<file path="config.mk">
export PLATFORM = ihp-sg13g2
export DESIGN_NAME = soc_cpu_2_nios2_oci_dct_packer_flat
export DESIGN_NICKNAME = d
export VERILOG_FILES = /design/src/rtl/soc_cpu_2_nios2_oci_dct_packer_if.sv /design/src/rtl/soc_cpu_2_nios2_oci_dct_packer.sv /design/src/flat_wrapper.sv
export SDC_FILE = /design/constraint.sdc
export NUM_CORES = 1
export LEC_CHECK = 0
export BUFFER_PORTS_ARGS = -buffer_cell sg13g2_buf_4
export CAP_MARGIN = 25
export CORE_ASPECT_RATIO = 0.7
export CORE_UTILIZATION = 48
export CTS_CLUSTER_SIZE = 7
export DETAILED_ROUTE_END_ITERATION = 8
export PLACE_DENSITY = 0.77
export SYNTH_ARGS = -nofsm -noshare
export SYNTH_HDL_FRONTEND = slang
export SYNTH_SLANG_ARGS = --single-unit
</file>
<file path="constraint.sdc">
create_clock -name clk -period 1.7 [get_ports clk]
set_input_delay 0.085 -clock clk [delete_from_list [all_inputs] [get_ports clk]]
set_output_delay 0.085 -clock clk [all_outputs]
set_load 0.03 [all_outputs]
</file>
<file path="src/rtl/soc_cpu_2_nios2_oci_dct_packer_if.sv">
// Symbol, frame and status bundle for the data-trace packer.
// The master side presents symbols and accepts frames; the slave side is the packer.
interface soc_cpu_2_nios2_oci_dct_packer_if;
    logic        sym_valid;
    logic [1:0]  sym_data;
    logic        sym_ready;
    logic        flush;
    logic        test_ending;
    logic [29:0] dct_buffer;
    logic [3:0]  dct_count;
    logic        frame_valid;
    logic [29:0] frame_data;
    logic [3:0]  frame_count;
    logic        frame_ready;
    logic [7:0]  drop_count;
    logic        test_has_ended;

    modport master (
        output sym_valid, sym_data, flush, test_ending, frame_ready,
        input  sym_ready, dct_buffer, dct_count, frame_valid, frame_data,
               frame_count, drop_count, test_has_ended
    );

    modport slave (
        input  sym_valid, sym_data, flush, test_ending, frame_ready,
        output sym_ready, dct_buffer, dct_count, frame_valid, frame_data,
               frame_count, drop_count, test_has_ended
    );
endinterface

</file>
<file path="src/rtl/soc_cpu_2_nios2_oci_dct_packer.sv">
// Data-trace packer: gathers 2-bit trace symbols into 15-slot, 30-bit frames,
// emits partial frames on flush or end-of-test, and counts dropped symbols.
module soc_cpu_2_nios2_oci_dct_packer (
    input  logic clk,
    input  logic reset,
    soc_cpu_2_nios2_oci_dct_packer_if.slave bus
);
    typedef enum logic [1:0] {FILL, FULL_WAIT, DRAIN, ENDED} state_t;

    state_t      state_q, state_d;
    logic [29:0] buf_q, buf_d;
    logic [3:0]  cnt_q, cnt_d;
    logic        fv_q, fv_d;
    logic [29:0] fd_q, fd_d;
    logic [3:0]  fc_q, fc_d;
    logic [7:0]  drop_q, drop_d;
    logic        ended_q, ended_d;

    logic        orf;
    logic        accept;
    logic [29:0] buf_acc;
    logic [3:0]  cnt_acc;
    logic        load;
    logic [29:0] load_data;
    logic [3:0]  load_count;

    // Next-state logic: symbol insertion, frame transfer, drop counting and FSM.
    always_comb begin
        // NOTE: every variable gets a default first so no path leaves it unassigned (no latches).
        state_d    = state_q;
        buf_d      = buf_q;
        cnt_d      = cnt_q;
        fv_d       = fv_q;
        fd_d       = fd_q;
        fc_d       = fc_q;
        drop_d     = drop_q;
        ended_d    = ended_q;
        load       = 1'b0;
        load_data  = buf_q;
        load_count = cnt_q;

        // The output register is free when empty or being taken this cycle.
        orf    = !fv_q || bus.frame_ready;
        accept = bus.sym_valid && (state_q == FILL);

        // Buffer and count as they look after this cycle's accepted symbol.
        buf_acc = buf_q;
        cnt_acc = cnt_q;
        if (accept) begin
            buf_acc = buf_q | ({28'b0, bus.sym_data} << {cnt_q, 1'b0});
            cnt_acc = cnt_q + 4'd1;
        end

        if (bus.sym_valid && !accept && (drop_q != 8'hFF))
            drop_d = drop_q + 8'd1;

        case (state_q)
            FILL: begin
                if (accept && (cnt_q == 4'd14)) begin
                    // A full word wins over any flush in the same cycle.
                    if (orf) begin
                        load       = 1'b1;
                        load_data  = buf_acc;
                        load_count = 4'd15;
                    end else begin
                        buf_d   = buf_acc;
                        cnt_d   = 4'd15;
                        state_d = FULL_WAIT;
                    end
                end else begin
                    buf_d = buf_acc;
                    cnt_d = cnt_acc;
                    if ((bus.flush || bus.test_ending) && (cnt_acc != 4'd0)) begin
                        state_d = DRAIN;
                    end else if (bus.test_ending && !fv_q) begin
                        state_d = ENDED;
                        ended_d = 1'b1;
                    end
                end
            end
            FULL_WAIT: begin
                if (orf) begin
                    load       = 1'b1;
                    load_data  = buf_q;
                    load_count = 4'd15;
                    state_d    = FILL;
                end
            end
            DRAIN: begin
                if (orf) begin
                    load       = 1'b1;
                    load_data  = buf_q;
                    load_count = cnt_q;
                    state_d    = FILL;
                end
            end
            default: ;
        endcase

        // Frame register: a load replaces it, otherwise a handshake empties it.
        if (load) begin
            fv_d  = 1'b1;
            fd_d  = load_data;
            fc_d  = load_count;
            buf_d = '0;
            cnt_d = '0;
        end else if (fv_q && bus.frame_ready) begin
            fv_d = 1'b0;
        end
    end

    // State and output registers, cleared asynchronously by reset.
    always_ff @(posedge clk or posedge reset) begin
        if (reset) begin
            state_q <= FILL;
            buf_q   <= '0;
            cnt_q   <= '0;
            fv_q    <= 1'b0;
            fd_q    <= '0;
            fc_q    <= '0;
            drop_q  <= '0;
            ended_q <= 1'b0;
        end else begin
            // NOTE: non-blocking assignments so every register samples pre-edge values.
            state_q <= state_d;
            buf_q   <= buf_d;
            cnt_q   <= cnt_d;
            fv_q    <= fv_d;
            fd_q    <= fd_d;
            fc_q    <= fc_d;
            drop_q  <= drop_d;
            ended_q <= ended_d;
        end
    end

    assign bus.sym_ready      = (state_q == FILL);
    assign bus.dct_buffer     = buf_q;
    assign bus.dct_count      = cnt_q;
    assign bus.frame_valid    = fv_q;
    assign bus.frame_data     = fd_q;
    assign bus.frame_count    = fc_q;
    assign bus.drop_count     = drop_q;
    assign bus.test_has_ended = ended_q;
endmodule

</file>
<file path="src/flat_wrapper.sv">
// flat-port wrapper written by rule: the top's interface ports become plain ports
module soc_cpu_2_nios2_oci_dct_packer_flat 
  (clk, reset, bus_sym_valid, bus_sym_data, bus_flush, bus_test_ending, bus_frame_ready, bus_sym_ready, bus_dct_buffer, bus_dct_count, bus_frame_valid, bus_frame_data, bus_frame_count, bus_drop_count, bus_test_has_ended);
  soc_cpu_2_nios2_oci_dct_packer_if bus_i ();
  input  logic clk;
  input  logic reset;
  input wire logic [$bits(bus_i.sym_valid)-1:0] bus_sym_valid;
  input wire logic [$bits(bus_i.sym_data)-1:0] bus_sym_data;
  input wire logic [$bits(bus_i.flush)-1:0] bus_flush;
  input wire logic [$bits(bus_i.test_ending)-1:0] bus_test_ending;
  input wire logic [$bits(bus_i.frame_ready)-1:0] bus_frame_ready;
  output wire logic [$bits(bus_i.sym_ready)-1:0] bus_sym_ready;
  output wire logic [$bits(bus_i.dct_buffer)-1:0] bus_dct_buffer;
  output wire logic [$bits(bus_i.dct_count)-1:0] bus_dct_count;
  output wire logic [$bits(bus_i.frame_valid)-1:0] bus_frame_valid;
  output wire logic [$bits(bus_i.frame_data)-1:0] bus_frame_data;
  output wire logic [$bits(bus_i.frame_count)-1:0] bus_frame_count;
  output wire logic [$bits(bus_i.drop_count)-1:0] bus_drop_count;
  output wire logic [$bits(bus_i.test_has_ended)-1:0] bus_test_has_ended;
  assign bus_i.sym_valid = bus_sym_valid;
  assign bus_i.sym_data = bus_sym_data;
  assign bus_i.flush = bus_flush;
  assign bus_i.test_ending = bus_test_ending;
  assign bus_i.frame_ready = bus_frame_ready;
  assign bus_sym_ready = bus_i.sym_ready;
  assign bus_dct_buffer = bus_i.dct_buffer;
  assign bus_dct_count = bus_i.dct_count;
  assign bus_frame_valid = bus_i.frame_valid;
  assign bus_frame_data = bus_i.frame_data;
  assign bus_frame_count = bus_i.frame_count;
  assign bus_drop_count = bus_i.drop_count;
  assign bus_test_has_ended = bus_i.test_has_ended;
  soc_cpu_2_nios2_oci_dct_packer u_core (.clk(clk), .reset(reset), .bus(bus_i));
endmodule
</file>
==> results of run 1 <==
-- kinds of logic after synthesis --
family,Yosys count
xor+xnor,6
compound gates,47
flops,80
buf+inv,49
simple gates,98
mux,33
-- placed cells by master, fill, tap and decap left out, types with 4 or more instances in the layout --
cell type | Yosys | routed
xor2_1 | 4 | 4
nand4_1 | 4 | 4
nor2b_1 | 4 | 4
nor4_1 | 6 | 6
nand2_1 | 9 | 9
nor3_1 | 5 | 5
nor2_1 | 41 | 41
buf_1 | 31 | 29
nand3_1 | 5 | 5
buf_8 | 4 | 16
dfrbpq_1 | 80 | 80
a21oi_1 | 34 | 34
buf_4 | 4 | 87
mux2_1 | 33 | 33
o21ai_1 | 8 | 8
inv_1 | 7 | 7
and2_1 | 7 | 7
nand2b_1 | 8 | 8
-- metal layers --
metal	up-vias	global-route usage [%]
Metal3	50	12.80
Metal5	-	0
Metal1	1298	-
Metal4	0	0
Metal2	1104	17.07
-- timing repair --
action / in CTS / in global routing
hold buffers: 1 / 0
hold endpoints to repair: 1 / 0
resized for setup: 0 / 0
-- synth_stat cells (3+ instances only) --
library cell	instances	area, um2
a21o_1	3	38.10
o21ai_1	8	72.58
and2_1	7	63.50
nor4_1	6	65.32
nand4_1	4	43.55
or2_1	3	27.22
dfrbpq_1	80	3919
nor2_1	41	297.6
nand3_1	5	45.36
mux2_1	33	598.8
buf_8	4	94.35
nand2b_1	8	72.58
nor3_1	5	45.36
nor2b_1	4	36.29
buf_4	4	58.06
nand2_1	9	65.32
xor2_1	4	58.06
inv_1	7	38.10
a21oi_1	34	308.4
buf_1	31	225.0
-- critical path: stages, from the launching register on --
cell and delay (ns):
dfrbpq_1 0.23, or2_1 0.18, inv_2 0.08, and4_1 0.15, o21ai_1 0.15, buf_2 0.18, buf_1 0.24, mux2_1 0.22
-- through the flow --
step | power [mW] | cells | hold slack (ns) | worst slack [ns]
after floorplan | 4.358 | 313 | 0.2510 | 0.01921
after global placement | 4.767 | 390 | 0.2818 | 0.2458
after detailed placement | 4.813 | 390 | 0.2883 | 0.1976
after CTS | 5.974 | 408 | 0.02879 | 0.1636
after global routing | 6.204 | 408 | 0.02970 | 0.03750
final | 5.944 | 408 | 0.03565 | 0.1457
-- sequential cells by signal, summed over array words and instances (netlist names) --
name                       flops
u_core.bus.dct_buffer         30
u_core.bus.frame_data         30
u_core.bus.drop_count          8
u_core.bus.dct_count           4
u_core.bus.frame_count         4
u_core.state_q                 2
u_core.bus.frame_valid         1
u_core.bus.test_has_ended      1
-- area by class of cell --
type	count	area, um2	area share [%]
repair buffers	119	1502	19.18
inverters	8	45.36	0.5791
clock buffers	17	391.9	5.003
multi-input cells	184	1974	25.20
flip-flops and latches	80	3919	50.03
-- path summary, 6_finish.rpt --
check	from	endpoint	slack [ns]	cells past startpoint
min in group asynchronous	reset	u_core.bus.frame_data[14]	0.39	3
min	bus_sym_valid	u_core.bus.dct_count[2]	0.04	4
max reg2reg	u_core.state_q[0]	u_core.bus.frame_data[14]	0.15	7
max in group asynchronous	reset	u_core.bus.dct_buffer[2]	0.75	5
max	u_core.state_q[0]	u_core.bus.frame_data[14]	0.15	7
min reg2reg	u_core.bus.test_has_ended	u_core.bus.test_has_ended	0.30	2
-- where the power goes --
group	switching (mW)	internal, mW
registers	0.171	2.94
clock network	0.445	0.708
logic	0.930	0.750
==> out/qor.yml, run 1 <==
status: "finished, violations left"
violations: "fanout limit"
numCtsBuffers: 17
core_area_um2: 12930
ys_ff_latch: 80
clk-insertion-delay-late_ns: 0.33
synth_nets: 321
cts_sinks: 80
grt_max_degree: 17
dr_wl_metal3_mm: 5.733
drv_slew: 0
drv_fanout: 1
cts_tree: "done"
drc: 0
wl_metal4_um: 225
clk_pin_slew_worst_paths_ns: 0.03
power.density_nw_per_um2: 758.8
wirelength_mm: 11.93
criticalPathCategory: "reg -> reg"
final_nets: 418
start_util_pct: 49.00
hold_class: "in -> reg"
grt_pass1_wl_mm: 18.63
layout_min_cycle_time_ns: 1.554
dpl-instance-area_um2: 7425
htreeDepth: 4
endpoint_kind: "flip-flop"
grt_usage_pct: 7.381
antenna_left: 0
firstDrtPassIters: 4
fp.dieArea_um2: 22590
ios: 87
crit_arrival_ns: 1.77
taps: 0
gp_congestion: 0.5086
cts-root-buf: "buf_4"
first_global_vias: 2633
stdcell_area_um2: 7833
wl_metal2_mm: 5.967
cap_violations: 0
dieWidth_um: 172.3
rsz0062_at_grt: "no"
synthXorXnorAreaFrac_pct: 1.375
ys_seq_area_share_pct: 61.87
rows: 25
overflow: 0
dpl.hpwl_mm: 9.473
vdd_drop_max_mv: 11.20
synthCells: 313
avgViaCountPerCell: 6.010
synth-simple-area-share_pct: 13.32
fmax_mhz: 643.4
total_leakage_power_nw: 383.7
synth_comb_area_leader: "simple AND/OR/NAND/NOR gates"
synthMuxAreaShare_pct: 9.453
vias: 2452
ys_warn_count: 1
grt_antenna_before_repair: 0
start_kind: "flip-flop"
finalSetupViolCount: 0
hold_viol_final: 0
fin_tns_setup_ns: 0
crit_fanout: 8
ys.flop_type: "dfrbpq_1"
max_slew_margin_pct: 83.14
synth-compound-area-share_pct: 7.017
highest_layer: "Metal4"
fill_cells: 621
fin_worst_skew_ns: 0.003762
critical_path_required_ns: 1.91
post-cts-setup-buffer-count: 0
post-route-period-util_pct: 91.43
syn_area_um2: 6334
cts_buffer_depth: 2
diodes: 0
die_h_um: 131.1
io_buffers: 86
drt_iter0_drc: 114
fin_util_pct: 60.59
synthDistinctLibCells: 29
worstMarginPinSlew_ns: 0.4228
wl_per_cell_um: 29.23
syn_to_final_growth_pct: 23.66
synth_area_per_cell_um2: 20.24
drive_above_1_share_pct: 26.47
(Power assumes the default switching activity.)
==> run 2: changes to the inputs <==
--- a/config.mk
+++ b/config.mk
@@ -12,6 +12,7 @@
 export CTS_CLUSTER_SIZE = 7
 export DETAILED_ROUTE_END_ITERATION = 8
 export PLACE_DENSITY = 0.77
+export REMOVE_ABC_BUFFERS = 1
 export SYNTH_ARGS = -nofsm -noshare
 export SYNTH_HDL_FRONTEND = slang
 export SYNTH_SLANG_ARGS = --single-unit
==> run 2 against run 1 <==
The flow still finishes with violations (fanout limit). Worst hold slack got worse by 0.018 ns. Die area stayed put. First-iteration DRC count is 58% higher. Core utilization hardly changed. Critical path depth stayed put. Combinational power hardly changed. Critical path type unchanged. Largest power group unchanged. Highest routed layer unchanged.
==> out/qor.yml, run 2 (synthesized netlist as in run 1, its figures left out) <==
status: "finished, violations left"
violations: "fanout limit"
drt_iter0_drc: 180
hold_viol_final: 0
r2r_end: "u_core.bus.dct_buffer[22]"
cap_violations: 0
cpMostUsedCell: "buf_2"
cts_hold_buf: 0
critical_path_required_ns: 1.91
rows: 25
final_cells: 409
max_stage_delay_ns: 0.26
fp.dieArea_um2: 22590
worstMarginPinSlew_ns: 0.4625
post-cts-setup-buffer-count: 0
finalSetupViolCount: 0
dpl-instance-area_um2: 7444
final_cell_mix: "88 x buf_4, 80 x dfrbpq_1, 41 x nor2_1"
taps: 0
hold_class: "in -> reg"
reg2reg_slack_ns: 0.21
vdd_drop_max_mv: 13.71
critical_path.cell_chain: "or2_1 -> inv_2 -> nand4_1 -> a21oi_1 -> buf_2 -> buf_2 -> nor2_1"
cts_resized: 0
crit_path_top_delay_cell: "a21oi_1"
critPathTopFamily: "simple AND/OR/NAND/NOR gates"
drc: 0
final_nets: 419
htreeDepth: 4
layout_min_cycle_time_ns: 1.486
drv_fanout: 1
clk_pin_slew_worst_paths_ns: 0.03
pre_cts_slack_ns: 0.2425
fin_worst_skew_ns: 0.004370
antenna_left: 0
timing.hold.ws_ns: 0.01796
total_leakage_power_nw: 377.8
final_common_cell: "buf_4"
hold_depth: 4
gp_congestion: 0.5328
io_buffers: 86
die_h_um: 131.1
vias: 2517
criticalPathCategory: "reg -> reg"
firstDrtPassIters: 4
max_slew_margin_pct: 81.55
power.density_nw_per_um2: 763.7
syn_to_final_growth_pct: 23.72
grt_pass1_wl_mm: 18.70
wl_metal4_um: 312
core_area_um2: 12930
fin_tns_setup_ns: 0
stdcell_area_um2: 7836
crit_fanout: 8
grt_antenna_before_repair: 0
start_util_pct: 49.00
wl_per_cell_um: 29.13
cts_sinks: 80
first_global_vias: 2654
fin_util_pct: 60.62
dp_cells: 392
clk-insertion-delay-late_ns: 0.33
overflow: 0
rsz0062_at_grt: "no"
wirelength_mm: 11.92
min-delay-start: "bus_sym_valid"
dieWidth_um: 172.3
fmax_mhz: 672.9
dr_wl_metal3_mm: 5.890
rr_worst_depth: 7
start_kind: "flip-flop"
endpoint_kind: "flip-flop"
cts_tree: "done"
diodes: 0
numCtsBuffers: 17
wl_metal2_mm: 5.713
regToRegStartpoint: "u_core.state_q[1]"
dpl.hpwl_mm: 9.196
avgViaCountPerCell: 6.154
fill_cells: 651
crit_arrival_ns: 1.69
final.setup.worst_slack_ns: 0.2138
drv_slew: 0
cts-root-buf: "buf_4"
cts_buffer_depth: 2
min_to: "u_core.bus.dct_count[2]"
ios: 87
drive_above_1_share_pct: 26.41
post-route-period-util_pct: 87.42
path_buf_inv: 3
total_power_mw: 5.984
grt_max_degree: 17
grt_usage_pct: 7.464
-- run 2: final cells by class --
class	count	area [um2]	area share, %
Clock buffer	17	391.9	5.001
Sequential cell	80	3919	50.01
Inverter	8	45.36	0.5788
Timing Repair Buffer	120	1506	19.22
Multi-Input combinational cell	184	1974	25.19
-- run 2: worst max path at each step --
stage	startpoint	endpoint	slack (ns)	cells past startpoint
after floorplan	u_core.state_q[0]	u_core.bus.frame_data[0]	-0.54	5
after global placement	u_core.state_q[0]	u_core.bus.frame_data[26]	0.31	7
after detailed placement	u_core.state_q[0]	u_core.bus.frame_data[26]	0.24	7
after CTS	u_core.state_q[0]	u_core.bus.frame_data[3]	0.22	7
after global routing	u_core.state_q[1]	u_core.bus.dct_buffer[22]	0.09	7
final	u_core.state_q[1]	u_core.bus.dct_buffer[22]	0.21	7
-- run 2: layer usage --
layer	vias up	part of all wire (%)	track usage (%)
Metal4	0	2.6	0
Metal2	1149	48	17.66
Metal5	-	0	0
Metal1	1300	-	-
Metal3	68	49	12.63
-- run 2: where the power goes --
| group | switching, mW | internal, mW |
|---|---|---|
| Combinational | 0.922 | 0.768 |
| Clock | 0.476 | 0.708 |
| Sequential | 0.170 | 2.94 |
-- run 2: worst register-to-register path: stages, from the launching register on --
cell      delay, ns
dfrbpq_1       0.22
or2_1          0.20
inv_2          0.06
nand4_1        0.21
a21oi_1        0.26
buf_2          0.18
buf_2          0.15
nor2_1         0.07
==> run 3: changes to the inputs <==
--- a/config.mk
+++ b/config.mk
@@ -5,13 +5,14 @@
 export SDC_FILE = /design/constraint.sdc
 export NUM_CORES = 1
 export LEC_CHECK = 0
+export ABC_AREA = 1
 export BUFFER_PORTS_ARGS = -buffer_cell sg13g2_buf_4
 export CAP_MARGIN = 25
 export CORE_ASPECT_RATIO = 0.7
-export CORE_UTILIZATION = 48
+export CORE_UTILIZATION = 49
 export CTS_CLUSTER_SIZE = 7
 export DETAILED_ROUTE_END_ITERATION = 8
-export PLACE_DENSITY = 0.77
+export PLACE_DENSITY = 0.78
 export REMOVE_ABC_BUFFERS = 1
 export SYNTH_ARGS = -nofsm -noshare
 export SYNTH_HDL_FRONTEND = slang
==> run 3 against run 2 <==
The run still ends with fanout limit unresolved. Sequential power fell by 2%. Cell count rose by 12%. Critical path depth rose by 2. Wire length rose by 3.4%. Synthesized cell count rose by 13%.
==> out/qor.yml, run 3 <==
dieWidth_um: 172.3
drive_above_1_share_pct: 25.82
synth.most_common_cell: "dfrbpq_1"
fp.dieArea_um2: 22600
drc: 0
synth_area_leader_cell: "dfrbpq_1"
drv_slew: 0
wl_per_cell_um: 26.96
crit_arrival_ns: 1.73
taps: 0
hold_viol_final: 0
wirelength_mm: 12.32
ys_ff_latch: 80
final_nets: 467
gp_congestion: 0.5476
wl_metal2_mm: 5.945
final_cell_mix: "90 x buf_4, 80 x dfrbpq_1, 50 x nor2_1"
rsz0062_at_grt: "no"
violations: "fanout limit"
grt_usage_pct: 7.701
synthCells: 353
grt_max_degree: 17
status: "finished, violations left"
dpl.hpwl_mm: 9.857
ios: 87
antenna_left: 0
synth_area_per_cell_um2: 18.33
fmax_mhz: 657.4
crit_path_top_delay_cell: "dfrbpq_1"
io_buffers: 86
cts_buffer_depth: 2
numCtsBuffers: 17
drt_iter0_drc: 124
core_area_um2: 12930
cts_resized: 0
hold_class: "in -> reg"
htreeDepth: 4
pre_cts_slack_ns: 0.2040
critical_path_required_ns: 1.91
cts_sinks: 80
syn_area_um2: 6470
dr_wl_metal3_mm: 6.147
critPathTopFamily: "simple AND/OR/NAND/NOR gates"
worstMarginPinSlew_ns: 0.2924
clk_pin_slew_worst_paths_ns: 0.03
start_util_pct: 50.05
drv_fanout: 1
firstDrtPassIters: 4
post-route-period-util_pct: 89.48
clk-insertion-delay-late_ns: 0.33
final_common_cell: "buf_4"
endpoint_kind: "flip-flop"
power.density_nw_per_um2: 726.8
yosys-top-cells-area: "dfrbpq_1 61%, mux2_1 7.6%, nor2_1 5.6%"
syn_to_final_growth_pct: 25.27
grt_antenna_before_repair: 0
criticalPathCategory: "reg -> reg"
path_buf_inv: 4
highest_layer: "Metal4"
synth_top_area_share_pct: 60.57
max_slew_margin_pct: 88.34
first_global_vias: 2940
max_stage_delay_ns: 0.27
cpMostUsedCell: "buf_1"
ys_warn_count: 1
vias: 2649
avgViaCountPerCell: 5.796
total_leakage_power_nw: 369.0
grt_pass1_wl_mm: 19.61
die_h_um: 131.1
synthTopCellsByCount: "80 x dfrbpq_1, 50 x nor2_1, 35 x a21oi_1, 31 x buf_1, 28 x inv_1"
ys.flop_type: "dfrbpq_1"
final.setup.worst_slack_ns: 0.1788
crit_fanout: 8
ys_seq_area_share_pct: 60.57
vdd_drop_max_mv: 8.461
cts_tree: "done"
start_kind: "flip-flop"
synthDistinctLibCells: 26
fill_cells: 614
fin_tns_setup_ns: 0
rows: 25
cts-root-buf: "buf_4"
wl_metal4_um: 230
critical_path.cell_chain: "inv_2 -> nor3_1 -> nand2_2 -> nand3_1 -> nand2_1 -> inv_4 -> buf_1 -> buf_1 -> nor2_1"
diodes: 0
layout_min_cycle_time_ns: 1.521
overflow: 0
cap_violations: 0
fin_worst_skew_ns: 0.003407
finalSetupViolCount: 0
-- run 3: through the flow --
step | utilization (%) | instances | instance area, um2 | power, mW | hold slack [ns]
final | 62.69 | 457 | 8105 | 5.891 | 0.02436
after global routing | 62.69 | 457 | 8105 | 6.162 | 0.03443
after detailed placement | 59.41 | 438 | 7680 | 4.748 | 0.2823
after CTS | 62.69 | 457 | 8105 | 5.916 | 0.01026
after floorplan | - | 312 | 6118 | 4.128 | 0.2192
after global placement | 59.35 | 437 | 7673 | 4.700 | 0.2763
-- run 3: path summary, 6_finish.rpt --
path	from	to	slack, ns	cells after the start
worst max-delay path	u_core.bus.dct_count[1]	u_core.bus.dct_buffer[1]	0.18	9
min in group asynchronous	reset	u_core.bus.drop_count[7]	0.19	4
worst min register to register	u_core.bus.test_has_ended	u_core.bus.test_has_ended	0.29	1
worst max register to register	u_core.bus.dct_count[1]	u_core.bus.dct_buffer[1]	0.18	9
worst min-delay path	bus_frame_ready	u_core.bus.frame_valid	0.02	4
max in group asynchronous	reset	u_core.bus.dct_buffer[16]	1.05	5
-- run 3: power breakdown --
part | internal (mW) | switching [mW]
Combinational | 0.721 | 0.953
Sequential | 2.91 | 0.145
Clock | 0.708 | 0.453
Total | 4.34 | 1.55
-- run 3: tightest hold or removal path, cell delays in order --
cell and delay, ns:
buf_4 0.06, nor2_1 0.06, inv_1 0.05, nand2_1 0.06
-- run 3: logic make-up (layout without fill, tap and decap cells) --
kind of cell | count (synthesis) | count (layout) | synth area share (%)
simple gates | 118 | 118 | 15.03
mux | 27 | 27 | 7.572
flops | 80 | 80 | 60.57
xor+xnor | 7 | 7 | 1.570
buf+inv | 71 | 175 | 8.076
compound gates | 50 | 50 | 7.179
-- run 3: what timing repair did --
| item | in CTS | in global routing |
|---|---|---|
| hold endpoints to repair | 3 | 0 |
| endpoints found under the setup margin | 0 | 0 |
| setup buffers | 0 | 0 |
| hold buffers | 2 | 0 |
-- run 3: per-layer routing --
| layer | global-route usage, % | vias up |
|---|---|---|
| Metal1 | - | 1408 |
| Metal2 | 17.38 | 1193 |
| Metal4 | 0.07874 | 0 |
| Metal5 | 0 | - |
| Metal3 | 13.63 | 48 |
-- run 3: area by class of cell --
type	count	area (um2)	share of cell area, %
multi-input combinational	202	2029	25.03
timing repair buffer	128	1595	19.68
clock buffer	17	391.9	4.835
sequential	80	3919	48.35
inverter	30	170.6	2.104
